**src/rtl/instruction_fetch.sv**
```systemverilog
// Fetch unit: holds the PC, issues one word read at a time and buffers
// returned {pc,instr} pairs for decode; redirects flush everything in flight.
module instruction_fetch #(
  parameter logic [31:0] RESET_PC   = 32'h0000_0000,
  parameter int          FIFO_DEPTH = 2
) (
  input  logic        clk,
  input  logic        rst_n,
  output logic        imem_req_valid,
  input  logic        imem_req_ready,
  output logic [31:0] imem_addr,
  input  logic        imem_rsp_valid,
  input  logic [31:0] imem_rdata,
  output logic        instr_valid,
  input  logic        instr_ready,
  output logic [31:0] instr_out,
  output logic [31:0] instr_pc,
  input  logic        redirect_valid,
  input  logic [31:0] redirect_pc
);

  localparam int AW = (FIFO_DEPTH > 1) ? $clog2(FIFO_DEPTH) : 1;
  localparam int CW = $clog2(FIFO_DEPTH + 1);
  localparam logic [CW-1:0] FULL_C = CW'(FIFO_DEPTH);
  localparam logic [AW-1:0] LAST_C = AW'(FIFO_DEPTH - 1);

  localparam logic [1:0] S_IDLE = 2'd0;
  localparam logic [1:0] S_WAIT = 2'd1;
  localparam logic [1:0] S_DROP = 2'd2;

  logic [1:0]    state;
  logic [31:0]   pc;
  logic [31:0]   tag;
  logic [31:0]   fifo_pc  [FIFO_DEPTH];
  logic [31:0]   fifo_ins [FIFO_DEPTH];
  logic [AW-1:0] rd_ptr;
  logic [AW-1:0] wr_ptr;
  logic [CW-1:0] count;

  logic accept;
  logic push;
  logic pop;

  function automatic logic [AW-1:0] nxt(input logic [AW-1:0] p);
    return (p == LAST_C) ? '0 : p + AW'(1);
  endfunction

  assign imem_req_valid = rst_n && (state == S_IDLE)
                       && (count != FULL_C) && !redirect_valid;
  assign imem_addr      = pc;
  assign accept         = imem_req_valid && imem_req_ready;
  assign push           = (state == S_WAIT) && imem_rsp_valid
                       && !redirect_valid;

  assign instr_valid = rst_n && (count != '0);
  assign pop         = instr_valid && instr_ready;
  assign instr_out   = instr_valid ? fifo_ins[rd_ptr] : 32'h0;
  assign instr_pc    = instr_valid ? fifo_pc[rd_ptr]  : 32'h0;

  always_ff @(posedge clk) begin
    if (!rst_n) begin
      state  <= S_IDLE;
      pc     <= RESET_PC;
      tag    <= 32'h0;
      rd_ptr <= '0;
      wr_ptr <= '0;
      count  <= '0;
    end else begin
      case (state)
        S_IDLE: if (accept) begin
          tag   <= pc;
          state <= S_WAIT;
        end
        S_WAIT: begin
          if (imem_rsp_valid)      state <= S_IDLE;
          else if (redirect_valid) state <= S_DROP;
        end
        S_DROP: if (imem_rsp_valid) state <= S_IDLE;
        default: state <= S_IDLE;
      endcase

      if (redirect_valid)
        pc <= redirect_pc & ~32'h3;
      else if (accept)
        pc <= pc + 32'd4;

      // a redirect drops both buffered entries and any same-cycle response
      if (redirect_valid) begin
        rd_ptr <= '0;
        wr_ptr <= '0;
        count  <= '0;
      end else begin
        if (push) wr_ptr <= nxt(wr_ptr);
        if (pop)  rd_ptr <= nxt(rd_ptr);
        count <= count + CW'(push) - CW'(pop);
      end
    end
  end

  always_ff @(posedge clk) begin
    if (push) begin
      fifo_pc[wr_ptr]  <= tag;
      fifo_ins[wr_ptr] <= imem_rdata;
    end
  end

endmodule

```
**config.mk**
```make
export PLATFORM = asap7
export DESIGN_NAME = instruction_fetch
export DESIGN_NICKNAME = d
export VERILOG_FILES = /design/src/rtl/instruction_fetch.sv
export SDC_FILE = /design/constraint.sdc
export NUM_CORES = 1
export LEC_CHECK = 0
export BUFFER_PORTS_ARGS = -buffer_cell BUFx2_ASAP7_75t_R
export CAP_MARGIN = 20
export CORE_MARGIN = 1
export CORE_UTILIZATION = 55
export CORNER = WC
export DETAILED_ROUTE_END_ITERATION = 10
export PLACE_DENSITY = 0.79
export SYNTH_ARGS = -nofsm -noshare
export SYNTH_HDL_FRONTEND = slang
export SYNTH_SLANG_ARGS = --single-unit
```
**constraint.sdc**
```tcl
# times in ps, capacitances in fF
create_clock -name clk -period 920 [get_ports clk]
set_clock_uncertainty 20 [all_clocks]
set_input_delay 46 -clock clk [delete_from_list [all_inputs] [get_ports clk]]
set_output_delay 46 -clock clk [all_outputs]
set_load 5 [all_outputs]
```
==> results of run 1 <==
flip-flops by register name, summed over array words and instances (netlist names), named ones only:
name	count
imem_addr	30
wr_ptr	1
fifo_ins	64
fifo_pc	60
count	2
state	2
rd_ptr	1
tag	30
stage by stage:
stage,setup WS (ps),power (mW),instance area (µm²),hold WS [ps],util (%)
after floorplan,443,0.321,139,38.7,-
after global placement,329,0.330,142,61.8,57.2
after detailed placement,328,0.331,142,63.0,57.2
after CTS,243,0.523,161,1.06,64.9
after global routing,202,0.536,161,0.0203,65.1
final,225,0.524,161,4.81,65.1
per-layer routing:
metal,up-vias,global-route usage [%]
M7,-,0
M6,0,0
M2,5489,25.2
M5,0,2.37
M4,98,3.01
M3,683,20.9
M1,4154,-
worst paths after layout:
path                                 from                    endpoint
setup / recovery                flip-flop                 instr_pc[3]
hold / removal            redirect_pc[30]  imem_addr[30]$_SDFFE_PN0P_
setup reg to reg      count[1]$_SDFF_PP0_        tag[28]$_SDFFE_PN0P_
hold reg to reg   fifo_pc[0][2]$_DFFE_PP_     fifo_pc[0][2]$_DFFE_PP_
worst max-delay path, delay by kind of cell, from the launching register on:
| family | cells | cell delay, ps |
|---|---|---|
| simple gates | 1 | 29 |
| compound gates | 1 | 65 |
| flops | 1 | 191 |
| buf+inv | 2 | 167 |
power breakdown:
group	internal, mW	leakage, nW	switching, mW
Combinational	0.0560	1410	0.0361
Clock	0.102	132	0.0785
Sequential	0.230	550	0.0183
Yosys cell counts (4+ instances only):
| library cell | instances | share of area, % |
|---|---|---|
| DFFHQNx1 | 191 | 40 |
| BUFx2 | 175 | 9.2 |
| INVx1 | 138 | 4.4 |
| OA211x2 | 100 | 8.4 |
| NAND2x1 | 99 | 6.3 |
| OA21x2 | 89 | 6.6 |
| AO21x1 | 71 | 4.5 |
| OR3x1 | 66 | 4.2 |
| NOR2x1 | 52 | 3.3 |
| AND2x2 | 43 | 2.7 |
| AND3x1 | 35 | 2.2 |
| OR4x1 | 24 | 1.8 |
| AO32x1 | 15 | 1.3 |
| AND4x1 | 10 | 0.74 |
| OR2x2 | 8 | 0.51 |
| AO22x1 | 5 | 0.47 |
| AOI21x1 | 5 | 0.42 |
| NOR3x1 | 4 | 0.46 |
| OR5x1 | 4 | 0.34 |
layout make-up:
class	count	share of cell area, %
Multi-Input combinational cell	646	39.4
Sequential cell	191	34.6
Timing Repair Buffer	342	15.6
Inverter	138	3.74
Clock buffer	22	3.25
Tap cell	116	2.10
Clock inverter	10	1.21
Tie cell	4	0.109
logic make-up (layout without fill, tap and decap cells):
logic type,after synthesis,count (layout)
AO/OA/AOI/OAI,295,295
other,1,4
AND/OR/NAND/NOR,347,347
flip-flops,191,191
buffers and inverters,316,512
XOR/XNOR,4,4
layout by cell type, fill, tap and decap left out, types with 4 or more instances in the layout:
| cell | synthesis | routed |
|---|---|---|
| AND2x2 | 43 | 43 |
| AND3x1 | 35 | 35 |
| AND4x1 | 10 | 10 |
| AO21x1 | 71 | 71 |
| AO22x1 | 5 | 5 |
| AO32x1 | 15 | 15 |
| AOI21x1 | 5 | 5 |
| BUFx10 | 0 | 16 |
| BUFx2 | 175 | 337 |
| BUFx24 | 0 | 4 |
| DFFHQNx1 | 191 | 189 |
| INVx1 | 138 | 138 |
| INVx5 | 0 | 4 |
| NAND2x1 | 99 | 99 |
| NOR2x1 | 52 | 52 |
| NOR3x1 | 4 | 4 |
| OA211x2 | 100 | 100 |
| OA21x2 | 89 | 89 |
| OR2x2 | 8 | 8 |
| OR3x1 | 66 | 66 |
| OR4x1 | 24 | 24 |
| OR5x1 | 4 | 4 |
| TIELOx1 | 1 | 4 |
==> out/metrics.cfg, run 1 <==
[yosys]
synthCells = 1154
ys_ff_latch = 191
synth_comb_area_leader = compound AO/OA/AOI/OAI gates
yosysSeqAreaShare_pct = 40.2
ys.flop_type = DFFHQNx1
syn_area_per_cell_um2 = 0.120
synth_cell_types = 29
syn_area_um2 = 139
synth_xor_area_share_pct = 0.474
synth_compound_area_share_pct = 22.8
synthArstFlopShare_pct = 0
synthSimpleGateAreaFrac_pct = 22.6
yosys_warnings = 1
synthAdderAreaFrac_pct = 0

[timing]
fin_setup_tns_ps = 0
setup_viol = 0
finalHoldViolations = 0
rsz0062_at_grt = false
fmax_ghz = 1.44
max-slew-margin-rel_pct = 13.4
worst_pin_slew_ps = 277
slew_viol_final = 0
period_minus_slack_ps = 695
fin_crit_sh_pct = 75.6

[place]
place_hpwl_um = 1840
routabilityCongestion = 0.557
place_inst = 1269
portBuffers = 161

[grt]
grt_overflow_total = 0
grt_use_total_pct = 10.6
grt_pass1_wl_um = 4510
grt_max_degree = 77
grt_pass1_vias = 9471

[die]
die_area_um2 = 319
rows = 58
die_w_um = 17.9
ios = 168
die_h_um = 17.9
initial_core_util_pct = 55.9
coreArea_um2 = 248

[power_and_ir_drop]
pwr_density_cell_nw_per_um2 = 3250
total_leakage_power_nw = 2100
peakVddDrop_mv = 1.56

[critical_path]
worst_setup_path_start_kind = flip-flop
critPathKind = reg2out
required_ps = 854
critical_path.cell_chain = BUFx6f -> NAND2x1 -> OA211x2 -> BUFx2
ff2ff_setup_slack_ps = 315
cp_slowest_cell = DFFHQNx3
rr_worst_depth = 6
cp-end-kind = output port
critPathMaxFanout = 76
worstPathArrival_ps = 629
cp_slowest_stage_delay_ps = 191

[status]
outcome = completed

[cts]
cts_tree = done
clock-sinks = 191
cts_resized = 0
post-cts-setup-buffer-count = 0
cts_buffer_depth = 2
cts_root_buf = BUFx4
insertion_delay_ps = 129
clk_pin_slew_ps = 29
htreeDepth = 4
hold_buffers = 162
cts_made_buffers = 17

[cells_and_area]
layoutNonFillerInstCount = 1469
syn_to_final_growth_pct = 16.4
multi_input_area_um2 = 63.6
nets = 1410
drive_gt1_share_pct = 46.0
seq_area_um2 = 55.7
fillerInstances = 1222
num_antenna_cells = 0

[drt]
wl_m3_um = 1370
top_layer_used = M5
dr.first_iter.drc_count = 267
ant_nets = 0
post_drt_wl_per_cell_um = 1.93
drt-m2-wl_um = 1090
drc = 0
m4_length_um = 311
vias = 10400
drt-total-wl_um = 2830
viasPerCell = 7.10
firstDrtPassIters = 4

[job]
maxCapViolCount = 0

[min_path]
hp-class = in2reg
holdPathStages = 4

No activity file was read; power rests on OpenSTA's default activity.
==> inputs of run 2 (changes only) <==
clock period = 690 ps   (was 920 ps; I/O delays follow)
==> run 2 against run 1 <==
  * Clock power is 18% higher
  * Sequential power is 33% higher
  * Non-clock buffer count is 61 higher
  * Largest power group unchanged
  * Core utilization is 1.8 points higher
  * Sequential share of layout area is 0.91 points lower
  * Design area is 2.7% higher
  * Flip-flop and latch count stayed put
  * Via count is 3.1% higher
==> out/metrics.cfg, run 2 (same netlist as run 1, synthesis figures left out) <==
[place]
routabilityCongestion = 0.569  ; was 0.557
portBuffers = 161  ; unchanged
place_hpwl_um = 1870  ; was 1840 µm
place_ws_ps = 94.7  ; was 328 ps

[cts]
clk_pin_slew_ps = 29  ; about the same
cts_root_buf = BUFx4  ; unchanged
clock-sinks = 191  ; unchanged
hold_buffers = 219  ; was 162
post-cts-setup-buffer-count = 0  ; unchanged
cts_buffer_depth = 2  ; unchanged
insertion_delay_ps = 128  ; was 129 ps
cts_resized = 0  ; unchanged
htreeDepth = 4  ; unchanged
cts_tree = done  ; unchanged
cts_made_buffers = 17  ; unchanged

[timing]
fin_setup_tns_ps = 0  ; unchanged
finalHoldViolations = 0  ; unchanged
rsz0062_at_grt = false  ; unchanged
slew_viol_final = 0  ; unchanged
period_minus_slack_ps = 588
fmax_ghz = 1.70
setup_viol = 0  ; unchanged
fin_crit_sh_pct = 85.2
max-slew-margin-rel_pct = 30.3  ; was 13.4%
worst_pin_slew_ps = 223  ; was 277 ps
timing.final.ws_setup_ps = 102  ; was 225 ps

[critical_path]
critPathMaxFanout = 60  ; was 76
cp_top_family = flip-flops  ; unchanged
worst_setup_path_start_kind = flip-flop  ; unchanged
worstPathArrival_ps = 533  ; was 629 ps
cp-end-kind = output port  ; unchanged
critical_path.cell_chain = BUFx6f -> NAND2x1 -> OA211x2 -> BUFx2  ; unchanged
cp_slowest_cell = DFFHQNx3  ; unchanged
critPathKind = reg2out  ; unchanged
cp_slowest_stage_delay_ps = 152  ; was 191 ps
required_ps = 636  ; was 854 ps
critPathBufInv = 2  ; unchanged

[die]
die_w_um = 17.9  ; unchanged
die_h_um = 17.9  ; unchanged
ios = 168  ; unchanged
coreArea_um2 = 248  ; unchanged
rows = 58  ; unchanged
initial_core_util_pct = 55.9  ; unchanged
die_area_um2 = 319  ; unchanged

[drt]
viasPerCell = 7.03  ; was 7.10
post_drt_wl_per_cell_um = 1.90  ; was 1.93 µm
drc = 0  ; unchanged
dr.first_iter.drc_count = 255  ; was 267
ant_nets = 0  ; unchanged
wl_m3_um = 1430  ; was 1370 µm
firstDrtPassIters = 4  ; unchanged
m4_length_um = 317  ; was 311 µm
vias = 10700  ; was 10.4k
drt-m2-wl_um = 1090  ; about the same
drt-total-wl_um = 2910  ; was 2830 µm

[cells_and_area]
final_common_cell = BUFx2  ; unchanged
final_cell_mix = BUFx2 (392), DFFHQNx1 (189), INVx1 (138)  ; was BUFx2 (337), DFFHQNx1 (189), INVx1 (138)
num_antenna_cells = 0  ; unchanged
syn_to_final_growth_pct = 19.5  ; was 16.4%
top_register = fifo_ins  ; unchanged
drive_gt1_share_pct = 48.3  ; was 46.0%
largest_reg_flops = 64  ; unchanged
reg_top3 = fifo_ins x64, fifo_pc x60  ; unchanged
fin_util_pct = 66.8  ; was 65.1%
fillerInstances = 1185  ; was 1222
nets = 1471  ; was 1410

[grt]
grt_pass1_vias = 9803  ; was 9471
grt_overflow_total = 0  ; unchanged
grt_use_total_pct = 10.9  ; was 10.6%
grt_pass1_wl_um = 4680  ; was 4510 µm
grt_max_degree = 66  ; was 77

[power_and_ir_drop]
total_leakage_power_nw = 2160  ; was 2100 nW
peakVddDrop_mv = 2.03  ; was 1.56 mV
pwr_density_cell_nw_per_um2 = 4070  ; was 3250 nW/µm²

[min_path]
hp-class = in2reg  ; unchanged

[status]
outcome = completed  ; unchanged

[job]
maxCapViolCount = 0  ; unchanged

## run 2: cell count changes in the layout (fill, tap and decap cells not counted), moves of 2 or more
cell,previous run,this run
BUFx6f,1,5
BUFx2,337,392
BUFx24,4,1
BUFx3,2,5
CKINVDCx8,2,4
## run 2: path summary, 6_finish.rpt
kind | from | endpoint | slack, ps | cells after the start
worst max-delay path | flip-flop | instr_out[13] | 102 | 4
worst min-delay path | imem_req_ready | imem_addr[18]$_SDFFE_PN0P_ | 7 | 5
worst max register to register | count[1]$_SDFF_PP0_ | imem_addr[31]$_SDFFE_PN0P_ | 112 | 7
worst min register to register | tag[2]$_SDFFE_PN0P_ | fifo_pc[1][2]$_DFFE_PP_ | 61 | 1
## run 2: final cells by class
cell class,instances,area [µm²],area share (%)
Multi-Input combinational cell,646,63.6,38.4
Sequential cell,191,55.7,33.7
Timing Repair Buffer,403,29.9,18.0
Inverter,138,6.04,3.65
Clock buffer,18,3.81,2.30
Tap cell,116,3.38,2.04
Clock inverter,14,3.00,1.81
Tie cell,4,0.175,0.106
## run 2: where the power goes
| group | switching (mW) | internal (mW) |
|---|---|---|
| clock network | 0.108 | 0.104 |
| registers | 0.0246 | 0.307 |
| logic | 0.0497 | 0.0777 |
## run 2: metrics by stage
| step | std cells | total power, mW | hold slack (ps) | area (µm²) |
|---|---|---|---|---|
| final | 1530 | 0.673 | 7.31 | 166 |
| after global routing | 1530 | 0.690 | 0.364 | 166 |
| after CTS | 1526 | 0.672 | 0.0946 | 165 |
| after detailed placement | 1275 | 0.441 | 55.2 | 142 |
| after global placement | 1275 | 0.440 | 54.6 | 142 |
| after floorplan | 1157 | 0.428 | 27.2 | 139 |
## run 2: routing by layer
metal | vias up | part of all wire [%] | track usage [%]
M1 | 4275 | - | -
M2 | 5654 | 37 | 25.3
M3 | 720 | 49 | 22.3
M4 | 100 | 11 | 3.25
M5 | 0 | 2.5 | 2.42
M6 | 0 | 0 | 0
M7 | - | 0 | 0
## run 2: worst min-delay path, cell delays in order
cell,delay [ps]
BUFx2,23
BUFx2,31
BUFx2,29
AO32x1,32
BUFx2,27
==> inputs of run 3 (changes only) <==
REMOVE_ABC_BUFFERS = 1   (was unset)
==> run 3 against run 2 <==
  * Final cell count fell by 0.52%
  * Fmax is 6.4% lower
  * Critical endpoint is now instr_pc[11]
  * Non-clock buffer count down 8
  * Global-route usage is 0.52 points higher
  * Flip-flop and latch count stayed put
==> out/metrics.cfg, run 3 (same netlist as run 1, synthesis figures left out) <==
[die]
ios = 168  ; unchanged
die_h_um = 17.9  ; unchanged
initial_core_util_pct = 55.9  ; unchanged
coreArea_um2 = 248  ; unchanged
rows = 58  ; unchanged
die_w_um = 17.9  ; unchanged
die_area_um2 = 319  ; unchanged

[grt]
grt_busiest_layer = M2  ; unchanged
grt_pass1_wl_um = 4850  ; was 4680 µm
use_m3_pct = 23.1  ; was 22.3%
grt_max_degree = 67  ; was 66
m4_usage_pct = 3.30  ; was 3.25%
m2_usage_pct = 27.3  ; was 25.3%
grt_pass1_vias = 9943  ; was 9803
grt_use_total_pct = 11.4  ; was 10.9%
grt_overflow_total = 0  ; unchanged

[min_path]
hp-class = in2reg  ; unchanged
hp-start = redirect_pc[3]  ; was imem_req_ready
holdPathEnd = imem_addr[3]$_SDFFE_PN0P_  ; was imem_addr[18]$_SDFFE_PN0P_
holdPathStages = 5  ; unchanged

[place]
routabilityCongestion = 0.561  ; was 0.569
portBuffers = 161  ; unchanged
placed_cell_area_um2 = 143  ; was 142 µm²
place_ws_ps = 156  ; was 94.7 ps
place_hpwl_um = 1940  ; was 1870 µm

[power_and_ir_drop]
total_leakage_power_nw = 2130  ; was 2160 nW
pwr_density_cell_nw_per_um2 = 4040  ; was 4070 nW/µm²
p_total_mw = 0.664  ; was 0.673 mW
peakVddDrop_mv = 2.09  ; was 2.03 mV

[timing]
fin_crit_sh_pct = 91.0  ; was 85.2%
finalHoldViolations = 0  ; unchanged
period_minus_slack_ps = 628  ; was 588 ps
timing.final.ws_setup_ps = 62.3  ; was 102 ps
rsz0062_at_grt = false  ; unchanged
setup_viol = 0  ; unchanged
fin_setup_tns_ps = 0  ; unchanged
worst_pin_slew_ps = 252  ; was 223 ps
fmax_ghz = 1.59  ; was 1.70 GHz
max-slew-margin-rel_pct = 21.4  ; was 30.3%
slew_viol_final = 0  ; unchanged

[critical_path]
critPathKind = reg2out  ; unchanged
required_ps = 636  ; about the same
cp-end-kind = output port  ; unchanged
worst_setup_path_start_kind = flip-flop  ; unchanged
critical_path.cell_chain = AOI21x1 -> BUFx5 -> OA211x2 -> BUFx2  ; was BUFx6f -> NAND2x1 -> OA211x2 -> BUFx2
cp_slowest_cell = DFFHQNx1  ; was DFFHQNx3
rr_worst_depth = 6  ; was 7
r2r_start = imem_addr[2]$_SDFFE_PN0P_  ; was count[1]$_SDFF_PP0_
cp.depth = 4  ; unchanged
cp_top_family = compound AO/OA/AOI/OAI gates  ; was flip-flops
r2r_end = imem_addr[18]$_SDFFE_PN0P_  ; was imem_addr[31]$_SDFFE_PN0P_
worstPathArrival_ps = 573  ; was 533 ps
cp_slowest_stage_delay_ps = 114  ; was 152 ps
critPathMaxFanout = 46  ; was 60
critPathBufInv = 2  ; unchanged
ff2ff_setup_slack_ps = 136  ; was 112 ps

[cells_and_area]
drive_gt1_share_pct = 48.0  ; was 48.3%
num_antenna_cells = 0  ; unchanged
fin_area_um2 = 164  ; was 166 µm²
nets = 1463  ; was 1471
reg_top3 = fifo_ins x64, fifo_pc x60  ; unchanged
final_cell_mix = BUFx2 (384), DFFHQNx1 (189), INVx1 (138)  ; was BUFx2 (392), DFFHQNx1 (189), INVx1 (138)
syn_to_final_growth_pct = 18.7  ; was 19.5%
top_register = fifo_ins  ; unchanged
final_common_cell = BUFx2  ; unchanged
largest_reg_flops = 64  ; unchanged

[cts]
cts_buffer_depth = 2  ; unchanged
cts_root_buf = BUFx4  ; unchanged
cts_resized = 0  ; unchanged
htreeDepth = 4  ; unchanged
clock-sinks = 191  ; unchanged
clk_pin_slew_ps = 29  ; about the same
cts_tree = done  ; unchanged
insertion_delay_ps = 129  ; was 128 ps
cts_made_buffers = 17  ; unchanged

[job]
maxCapViolCount = 0  ; unchanged

[drt]
viasPerCell = 7.17  ; was 7.03
drc = 0  ; unchanged
ant_nets = 0  ; unchanged
vias = 10900  ; was 10.7k
post_drt_wl_per_cell_um = 2.02  ; was 1.90 µm
drt-total-wl_um = 3070  ; was 2910 µm
dr.first_iter.drc_count = 261  ; was 255
firstDrtPassIters = 4  ; unchanged

[status]
outcome = completed  ; unchanged

## run 3: cell count changes in the layout (fill, tap and decap cells not counted), sizes merged
cell	change
INV	+2
BUF	-9
CKINVDC	-1
## run 3: metrics by stage
step	hold WS, ps	cells	utilization, %
after detailed placement	54.8	1277	57.5
after global placement	54.7	1277	57.5
after CTS	1.42	1518	66.2
after global routing	1.18	1522	66.3
final	6.20	1522	66.3
after floorplan	17.4	979	-
## run 3: report_power, final
group	leakage [nW]	internal [mW]	switching (mW)
combinational	1480	0.0775	0.0497
sequential	550	0.307	0.0250
clock	101	0.0934	0.110
total	2130	0.478	0.184
## run 3: worst max path at each step
| stage | startpoint | endpoint |
|---|---|---|
| global placement | imem_addr[2]$_SDFFE_PN0P_ | imem_addr[25]$_SDFFE_PN0P_ |
| global route | count[0]$_SDFF_PP0_ | instr_pc[11] |
| detailed placement | imem_addr[2]$_SDFFE_PN0P_ | imem_addr[25]$_SDFFE_PN0P_ |
| floorplan | flip-flop | instr_out[0] |
| finish | count[0]$_SDFF_PP0_ | instr_pc[11] |
| CTS | count[0]$_SDFF_PP0_ | instr_pc[11] |
## run 3: layer usage
metal	routed length (µm)	vias to the layer above
M1	-	4259
M2	1130	5787
M3	1510	780
M4	369	88
M5	60	0
M6	0	0
M7	0	-
## run 3: what timing repair did
| action | 4_1_cts | 5_1_grt |
|---|---|---|
| hold buffers | 209 | 4 |
| endpoints found under the setup margin | 0 | 0 |
| hold endpoints to repair | 108 | 4 |
| setup buffers | 0 | 0 |
## run 3: cell type report
| class | instances | area [µm²] |
|---|---|---|
| fillers | 1236 | 83.4 |
| tie cells | 4 | 0.175 |
| clock inverters | 15 | 2.93 |
| repair buffers | 395 | 29.2 |
| well taps | 116 | 3.38 |
| inverters | 138 | 6.04 |
| flip-flops and latches | 191 | 55.7 |
| clock buffers | 17 | 3.37 |
| multi-input cells | 646 | 63.6 |
## run 3: worst reg2reg max path: cells and delay by family, from the launching register on
family	cells	stage delay (ps)
AND/OR/NAND/NOR	3	282
AO/OA/AOI/OAI	1	50
buffers and inverters	1	32
XOR/XNOR	1	45
flip-flops	1	120
